==> config.mk <==
export PLATFORM = asap7
export DESIGN_NAME = gate_ctrl
export DESIGN_NICKNAME = d
export VERILOG_FILES = /design/src/rtl/gate_ctrl.sv
export SDC_FILE = /design/constraint.sdc
export NUM_CORES = 1
export LEC_CHECK = 0
export BUFFER_PORTS_ARGS = -buffer_cell BUFx2_ASAP7_75t_R
export CORE_ASPECT_RATIO = 0.9
export CORE_MARGIN = 1
export CORE_UTILIZATION = 25
export CORNER = BC
export DETAILED_ROUTE_END_ITERATION = 8
export PLACE_DENSITY = 0.44
export SYNTH_ARGS = -nofsm -noshare
export SYNTH_HDL_FRONTEND = slang
export SYNTH_SLANG_ARGS = --single-unit
==> constraint.sdc <==
# times in ps, capacitances in fF
create_clock -name clk -period 160 [get_ports clk]
set_input_delay 32 -clock clk [delete_from_list [all_inputs] [get_ports clk]]
set_output_delay 32 -clock clk [all_outputs]
set_load 1 [all_outputs]
==> src/rtl/gate_ctrl.sv <==
// Gate-evaluation sequencer: clears the accumulators, walks the X and Y weight
// columns, waits for both dot products, applies the bias, then flags the result.
module gate_ctrl #(
    parameter int INPUT_SZ  = 8,
    parameter int HIDDEN_SZ = 16,
    parameter int AX_W      = $clog2(INPUT_SZ),
    parameter int AY_W      = $clog2(HIDDEN_SZ)
) (
    input  logic            clk,
    input  logic            reset,
    input  logic            start,
    input  logic            dataReady_X,
    input  logic            dataReady_Y,
    output logic            busy,
    output logic            accClear,
    output logic            macEn_X,
    output logic            macEn_Y,
    output logic [AX_W-1:0] colAddress_X,
    output logic [AY_W-1:0] colAddress_Y,
    output logic            biasEn,
    output logic            dataReady_gate,
    output logic [7:0]      evalCount
);

    localparam int unsigned RUN_LEN = (INPUT_SZ > HIDDEN_SZ) ? INPUT_SZ : HIDDEN_SZ;
    localparam int unsigned CNT_W   = $clog2(RUN_LEN + 1);

    localparam logic [CNT_W-1:0] LAST_IDX = CNT_W'(RUN_LEN - 1);
    localparam logic [CNT_W-1:0] X_LEN    = CNT_W'(INPUT_SZ);
    localparam logic [CNT_W-1:0] Y_LEN    = CNT_W'(HIDDEN_SZ);

    typedef enum logic [2:0] {
        S_IDLE,
        S_CLEAR,
        S_RUN,
        S_WAIT,
        S_BIAS,
        S_DONE
    } state_e;

    state_e           state_q, state_d;
    logic [CNT_W-1:0] cnt_q, cnt_d;
    logic             got_x_q, got_x_d;
    logic             got_y_q, got_y_d;

    logic             busy_q, busy_d;
    logic             acc_clear_q, acc_clear_d;
    logic             mac_en_x_q, mac_en_x_d;
    logic             mac_en_y_q, mac_en_y_d;
    logic [AX_W-1:0]  col_addr_x_q, col_addr_x_d;
    logic [AY_W-1:0]  col_addr_y_q, col_addr_y_d;
    logic             bias_en_q, bias_en_d;
    logic             gate_ready_q, gate_ready_d;
    logic [7:0]       eval_count_q, eval_count_d;

    logic             both_ready;

    // Ready seen this cycle counts together with the sticky flags, so a late
    // result moves WAIT on at the very edge that samples it.
    assign both_ready = (got_x_q | dataReady_X) & (got_y_q | dataReady_Y);

    always_ff @(posedge clk or negedge reset) begin
        if (!reset) begin
            state_q      <= S_IDLE;
            cnt_q        <= '0;
            got_x_q      <= 1'b0;
            got_y_q      <= 1'b0;
            busy_q       <= 1'b0;
            acc_clear_q  <= 1'b0;
            mac_en_x_q   <= 1'b0;
            mac_en_y_q   <= 1'b0;
            col_addr_x_q <= '0;
            col_addr_y_q <= '0;
            bias_en_q    <= 1'b0;
            gate_ready_q <= 1'b0;
            eval_count_q <= 8'd0;
        end else begin
            state_q      <= state_d;
            cnt_q        <= cnt_d;
            got_x_q      <= got_x_d;
            got_y_q      <= got_y_d;
            busy_q       <= busy_d;
            acc_clear_q  <= acc_clear_d;
            mac_en_x_q   <= mac_en_x_d;
            mac_en_y_q   <= mac_en_y_d;
            col_addr_x_q <= col_addr_x_d;
            col_addr_y_q <= col_addr_y_d;
            bias_en_q    <= bias_en_d;
            gate_ready_q <= gate_ready_d;
            eval_count_q <= eval_count_d;
        end
    end

    always_comb begin
        state_d = state_q;
        cnt_d   = cnt_q;
        got_x_d = got_x_q;
        got_y_d = got_y_q;
        unique case (state_q)
            S_IDLE: begin
                if (start) state_d = S_CLEAR;
            end
            S_CLEAR: begin
                got_x_d = 1'b0;
                got_y_d = 1'b0;
                cnt_d   = '0;
                state_d = S_RUN;
            end
            S_RUN: begin
                got_x_d = got_x_q | dataReady_X;
                got_y_d = got_y_q | dataReady_Y;
                if (cnt_q == LAST_IDX) begin
                    cnt_d   = '0;
                    state_d = S_WAIT;
                end else begin
                    cnt_d = cnt_q + CNT_W'(1);
                end
            end
            S_WAIT: begin
                got_x_d = got_x_q | dataReady_X;
                got_y_d = got_y_q | dataReady_Y;
                if (both_ready) state_d = S_BIAS;
            end
            S_BIAS:  state_d = S_DONE;
            S_DONE:  state_d = S_IDLE;
            default: state_d = S_IDLE;
        endcase
    end

    // Outputs are decoded from the next state so the registered copies line up
    // with the state they describe.
    always_comb begin
        busy_d       = (state_d != S_IDLE);
        acc_clear_d  = 1'b0;
        mac_en_x_d   = 1'b0;
        mac_en_y_d   = 1'b0;
        col_addr_x_d = '0;
        col_addr_y_d = '0;
        bias_en_d    = 1'b0;
        gate_ready_d = 1'b0;
        eval_count_d = eval_count_q;
        unique case (state_d)
            S_CLEAR: acc_clear_d = 1'b1;
            S_RUN: begin
                mac_en_x_d   = (cnt_d < X_LEN);
                mac_en_y_d   = (cnt_d < Y_LEN);
                col_addr_x_d = (cnt_d < X_LEN) ? AX_W'(cnt_d) : AX_W'(INPUT_SZ - 1);
                col_addr_y_d = (cnt_d < Y_LEN) ? AY_W'(cnt_d) : AY_W'(HIDDEN_SZ - 1);
            end
            S_BIAS: bias_en_d = 1'b1;
            S_DONE: begin
                gate_ready_d = 1'b1;
                eval_count_d = eval_count_q + 8'd1;
            end
            default: ;
        endcase
    end

    assign busy           = busy_q;
    assign accClear       = acc_clear_q;
    assign macEn_X        = mac_en_x_q;
    assign macEn_Y        = mac_en_y_q;
    assign colAddress_X   = col_addr_x_q;
    assign colAddress_Y   = col_addr_y_q;
    assign biasEn         = bias_en_q;
    assign dataReady_gate = gate_ready_q;
    assign evalCount      = eval_count_q;

endmodule

==> impl_metrics.toml, run 1 <==
[die]
rows = 33
die_area_um2 = 132
die_h_um = 11.0
core_um2 = 88.5
die-width_um = 12.0
start_util = 0.255
io_pins = 26

[cells_and_area]
final_util = 0.348
final_cells = 294
syn2layout_area_growth_pct = 36.7
nets = 233
final_area_um2 = 30.8
drive_gt1_frac = 0.408
diodes = 0

[detailed_routing]
wl_m2_um = 185
route.m3.wl_um = 178
drt-pass1-iter-count = 4
route.m4.wl_um = 21
dr_total_vias = 1504
wl_um = 405
drt_iter0_drc = 13
vias_per_cell = 5.12
avgRoutedWirePerCell_um = 1.38
final_antenna_net_count = 0
drc = 0

[setup_path]
worstPathArrival_ps = 192
crit_slowest_cell = "DFFASRHQNx1"
startpoint_type = "flip-flop"
crit_family = "simple AND/OR/NAND/NOR gates"
crit_chain = "BUFx6f > NAND2x2 > BUFx3 > OR3x4 > OR2x2 > XNOR2x2"
slowest_delay_ps = 45
worstSetupPathType = "reg -> reg"
crit_fanout = 8
endpoint_kind = "flip-flop"
cp_num_buf_inv = 2
required_ps = 185

[sta]
finalSetupViolations = 12
rsz0062_at_grt = "yes"
layout_setup_ws_ps = -7.26
fin_worst_skew_ps = 2.75
setup-tns-final_ps = -42.2
period_share = 1.05
max_freq_mhz = 5980
tightestPinTransition_ps = 100
timing_hold_violations_final = 0
finalMaxSlewViolations = 0
slew_headroom = 0.687
fin_crit_ps = 167

[power]
power_mw = 1.46
pwr-share-seq = 0.292
p_int_uw = 917
irDropWorstVdd_mv = 8.84
p_leak_nw = 15.9
combPwrFrac = 0.562
clkPwrFrac = 0.146
swShare = 0.371
switching_power_uw = 540
power_density_nw_per_um2 = 47300

[run_status]
outcome = "complete, but fails checks"
violations = "negative setup slack"

[synth]
syn_area_per_cell_um2 = 0.158
yosys_warnings = 1
netlist_instances = 143
synth-seq-cells = 31
ys_seq_area_frac = 0.521
syn_area_um2 = 22.6
synth_cell_types = 31

[global_routing]
grt_pass1_vias = 1421
grt_first_pass_wirelength_um = 687
grt_max_degree = 32
gr-total-overflow = 0
grt_use_total = 0.0402

[flow_run]
cap_viol_max_count = 0

[clock_tree]
clk_path_buf_depth = 2
h-tree-depth = 2
root_buffer = "BUFx2"
clkLatencyLatePin_ps = 37
clk_pin_slew_worst_paths_ps = 22
cts_tree = "done"
cts_buffers = 5
cts.sinks = 31

[min_path]
hp-class = "in -> reg"

[placed_design]
placed_cell_area_um2 = 29.2
dp_hpwl_um = 303
place_congestion = 0.523
portBuffers = 25
dp.cells = 279
-- flip-flops by register name (all words and copies together), names as in the netlist --
signal,flops
busy,1
colAddress_Y,4
dataReady_gate,1
state_q,3
got_y_q,1
colAddress_X,3
macEn_Y,1
macEn_X,1
cnt_q,5
evalCount,8
biasEn,1
accClear,1
got_x_q,1
-- layer usage --
layer,vias to the layer above,part of all wire,GRT usage
M4,22,0.052,0.0154
M6,0,0,0
M3,46,0.44,0.0690
M5,2,0.047,0.0191
M7,-,0,0
M2,839,0.46,0.0953
M1,595,-,-
-- repair_timing --
action                                  CTS  global route
cloned                                    0             0
resized for setup                         3             1
setup buffers                             6             2
endpoints found under the setup margin   16            16
pin swaps                                11             5
hold buffers                              0             0
-- power groups by stage --
stage	clock (mW)	sequential, mW	combinational (mW)
global route	0.225	0.431	0.867
global placement	0	0.437	0.764
detailed placement	0	0.437	0.763
floorplan	0	0.448	0.543
CTS	0.218	0.426	0.812
finish	0.213	0.425	0.820
-- synthesized netlist by cell type --
cell         count  share of area
DFFASRHQNx1     31           0.52
OA31x2           2          0.019
TIEHIx1          1         0.0019
OR3x4            2          0.012
AND3x1           3          0.012
OR3x1            3          0.012
BUFx3            2         0.0078
AO22x1           1         0.0058
OR5x1            2          0.010
AND5x2           1          0.013
AO221x1          2          0.013
XNOR2x1          3          0.023
NAND2x2          1         0.0065
AO211x2          1          0.010
AND4x1           3          0.014
XOR2x2           1         0.0071
NOR2x1           5          0.019
AO22x2           2          0.013
NAND2x1          7          0.027
AO21x1           6          0.023
OR2x2            1         0.0039
OA211x2          2          0.010
AND2x2           9          0.035
BUFx6f           2          0.013
INVx1           31          0.060
OA21x2           3          0.014
OAI21x1          4          0.021
OR4x1            4          0.018
OR4x2            1         0.0052
XNOR2x2          5          0.036
NOR3x1           2          0.014
-- layout make-up --
cell class,count,area (µm²)
Fill cell,461,57.7
Multi-Input combinational cell,76,9.19
Clock buffer,7,0.773
Tap cell,66,1.92
Inverter,31,1.37
Timing Repair Buffer,52,4.48
Tie cell,31,1.36
Sequential cell,31,11.8
-- stage by stage --
step	setup slack, ps	hold slack, ps
after floorplan	-8.08	15.1
after global placement	-6.25	39.8
after detailed placement	-6.23	39.7
after CTS	-6.79	3.37
after global routing	-11.7	2.34
final	-7.26	3.41
-- cells in the final DEF (no fill, tap or decap), types with 3 or more instances in the layout --
cell / synthesis / final
AND2x2: 9 / 8
AND3x1: 3 / 3
AND4x1: 3 / 3
AO21x1: 6 / 6
BUFx2: 0 / 30
BUFx3: 2 / 22
BUFx6f: 2 / 5
DFFASRHQNx1: 31 / 31
INVx1: 31 / 30
NAND2x1: 7 / 6
NOR2x1: 5 / 5
OA21x2: 3 / 3
OAI21x1: 4 / 4
OR3x1: 3 / 3
OR4x1: 4 / 4
TIEHIx1: 1 / 31
XNOR2x1: 3 / 3
XNOR2x2: 5 / 5
-- worst paths after layout --
| check | end | start | slack [ps] | cells past startpoint |
|---|---|---|---|---|
| hold reg to reg | got_y_q | got_y_q | 40 | 1 |
| max in group asynchronous | evalCount[2] | reset | 131 | 1 |
| hold / removal | accClear | start | 3 | 2 |
| setup / recovery | evalCount[2] | state_q[0] | -7 | 6 |
| min in group asynchronous | colAddress_Y[1] | reset | 8 | 1 |
| setup reg to reg | evalCount[2] | state_q[0] | -7 | 6 |
-- cell families after synthesis --
logic type	share of synthesized area
AND/OR/NAND/NOR	0.201
buffers and inverters	0.0808
flip-flops	0.521
AO/OA/AOI/OAI	0.129
XOR/XNOR	0.0659
other	0.00194
-- worst register-to-register path: stages, from the launching register on --
cell         delay [ps]
DFFASRHQNx1          45
BUFx6f               17
NAND2x2               9
BUFx3                13
OR3x4                34
OR2x2                18
XNOR2x2              20
Power figures use the tool's default switching activity.
==> run 2, diff against run 1 <==
--- a/config.mk
+++ b/config.mk
@@ -11,7 +11,7 @@
 export CORE_UTILIZATION = 25
 export CORNER = BC
 export DETAILED_ROUTE_END_ITERATION = 8
-export PLACE_DENSITY = 0.44
+export PLACE_DENSITY_LB_ADDON = 0.15
 export SYNTH_ARGS = -nofsm -noshare
 export SYNTH_HDL_FRONTEND = slang
 export SYNTH_SLANG_ARGS = --single-unit
==> constraint.sdc (replaced) <==
# times in ps, capacitances in fF
create_clock -name clk -period 160 [get_ports clk]
set_input_delay 32 -clock clk [delete_from_list [all_inputs] [get_ports clk]]
set_output_delay 32 -clock clk [all_outputs]
set_load 0.5 [all_outputs]
==> run 2 against run 1 <==
- the flow still finishes with violations (negative setup slack)
- critical path depth fell by 1
- sequential power rose by 0.9%
- first-iteration DRC count rose by 69%
- sequential share of layout area rose by 0.33 points
- utilization fell by 0.30 points
- non-clock buffer count fell by 2
- global-route usage fell by 0.15 points
- wire length fell by 3.0%
- worst hold slack improved by 0.33 ps
- power fell by 2.6%
- critical endpoint is now colAddress_X[1]
- largest power group unchanged
==> impl_metrics.toml, run 2 (same netlist as run 1, synthesis figures left out) <==
[detailed_routing]
drt_iter0_drc = 22
drc = 0
final_antenna_net_count = 0
dr_total_vias = 1486
drt-pass1-iter-count = 3
vias_per_cell = 5.07
wl_um = 393
avgRoutedWirePerCell_um = 1.34

[global_routing]
grt_max_degree = 32
gr-total-overflow = 0
grt_first_pass_wirelength_um = 658
grt_pass1_vias = 1400
grt_use_total = 0.0387

[placed_design]
place_congestion = 0.543
dp_hpwl_um = 309
portBuffers = 25

[sta]
tightestPinTransition_ps = 107
slew_headroom = 0.666
finalMaxSlewViolations = 0
setup-tns-final_ps = -91.5
finalSetupViolations = 15
timing_hold_violations_final = 0
max_freq_mhz = 5810
holdWs_ps = 3.75
layout_setup_ws_ps = -12.1
period_share = 1.08
rsz0062_at_grt = "yes"
fin_crit_ps = 172
fin_worst_skew_ps = 2.94

[power]
power_mw = 1.42
p_leak_nw = 15.5
irDropWorstVdd_mv = 9.08
power_density_nw_per_um2 = 46500

[setup_path]
r2r_setup_slack_ps = -12
r2r_start = "state_q[0]"
r2r-end = "colAddress_X[1]"
worstSetupPathType = "reg -> reg"
endpoint_kind = "flip-flop"
ff2ff_path_depth = 5
required_ps = 184
worstPathArrival_ps = 196
crit_fanout = 8
startpoint_type = "flip-flop"

[clock_tree]
clk_path_buf_depth = 2
h-tree-depth = 2
cts_buffers = 5
clk_pin_slew_worst_paths_ps = 23
cts.sinks = 31
cts_hold_buf = 0
cts_tree = "done"
root_buffer = "BUFx2"
clkLatencyLatePin_ps = 37

[cells_and_area]
syn2layout_area_growth_pct = 35.6
final_cell_mix = "DFFASRHQNx1 (31), TIEHIx1 (31), INVx1 (30), BUFx2 (30), BUFx3 (21)"
nFillCells = 464
diodes = 0
multi_input_area_um2 = 9.19
drive_gt1_frac = 0.405
largest_register_ffs = 8
nets = 231
regArea_um2 = 11.8

[die]
rows = 33
io_pins = 26
die_h_um = 11.0
start_util = 0.255
core_um2 = 88.5
die_area_um2 = 132
die-width_um = 12.0

[min_path]
hp-class = "in -> reg"
hold_end = "accClear"
min_path_cells = 2
worstHoldStart = "start"

[run_status]
violations = "negative setup slack"
outcome = "complete, but fails checks"

[flow_run]
cap_viol_max_count = 0
==> run 2: final cells by class <==
cell class | instances | share of cell area
inverters | 31 | 0.0448
clock buffers | 7 | 0.0234
well taps | 66 | 0.0629
repair buffers | 50 | 0.137
flip-flops and latches | 31 | 0.384
clock inverters | 1 | 0.00286
multi-input cells | 76 | 0.300
tie cells | 31 | 0.0443
==> run 2: repair_timing <==
item	4_1_cts	5_1_grt
setup buffers	2	2
endpoints found under the setup margin	16	18
endpoints found under the hold margin	0	0
gates resized for setup	2	2
pin swaps	5	5
==> run 2: how the worst max path moves through the flow <==
| stage | from | to |
|---|---|---|
| final | state_q[0] | colAddress_X[1] |
| after global routing | state_q[0] | colAddress_X[1] |
| after CTS | state_q[0] | colAddress_X[1] |
| after detailed placement | state_q[0] | colAddress_X[1] |
| after global placement | state_q[0] | evalCount[7] |
| after floorplan | state_q[1] | colAddress_X[1] |
==> run 2: critical path, cell delays in order, from the launching register on <==
cell	delay, ps
DFFASRHQNx1	48
BUFx3	22
XOR2x2	24
NAND2x2	17
AO211x2	26
OA31x2	20
==> run 2: through the flow <==
step / util / setup WS [ps] / cell area (µm²) / std cells
6_report: 0.345 / -12.1 / 30.6 / 293
5_1_grt: 0.345 / -14.7 / 30.6 / 293
4_1_cts: 0.343 / -12.2 / 30.3 / 291
3_5_place_dp: 0.331 / -9.00 / 29.3 / 281
3_3_place_gp: 0.331 / -6.72 / 29.3 / 281
2_1_floorplan: - / -8.08 / 24.1 / 173
==> run 2: metal layers <==
layer  track usage  up-vias  wire length (µm)  share of wire
M7               0        -                 0              0
M6               0        0                 0              0
M5          0.0147        0                13          0.033
M2          0.0948      815               182           0.46
M3          0.0639       61               169           0.43
M1               -      590                 -              -
M4          0.0184       20                27          0.069
==> run 2: power breakdown <==
part	internal [mW]	leakage, nW	switching (mW)
sequential	0.374	3.33	0.0552
combinational	0.415	11.6	0.371
clock	0.102	0.587	0.104
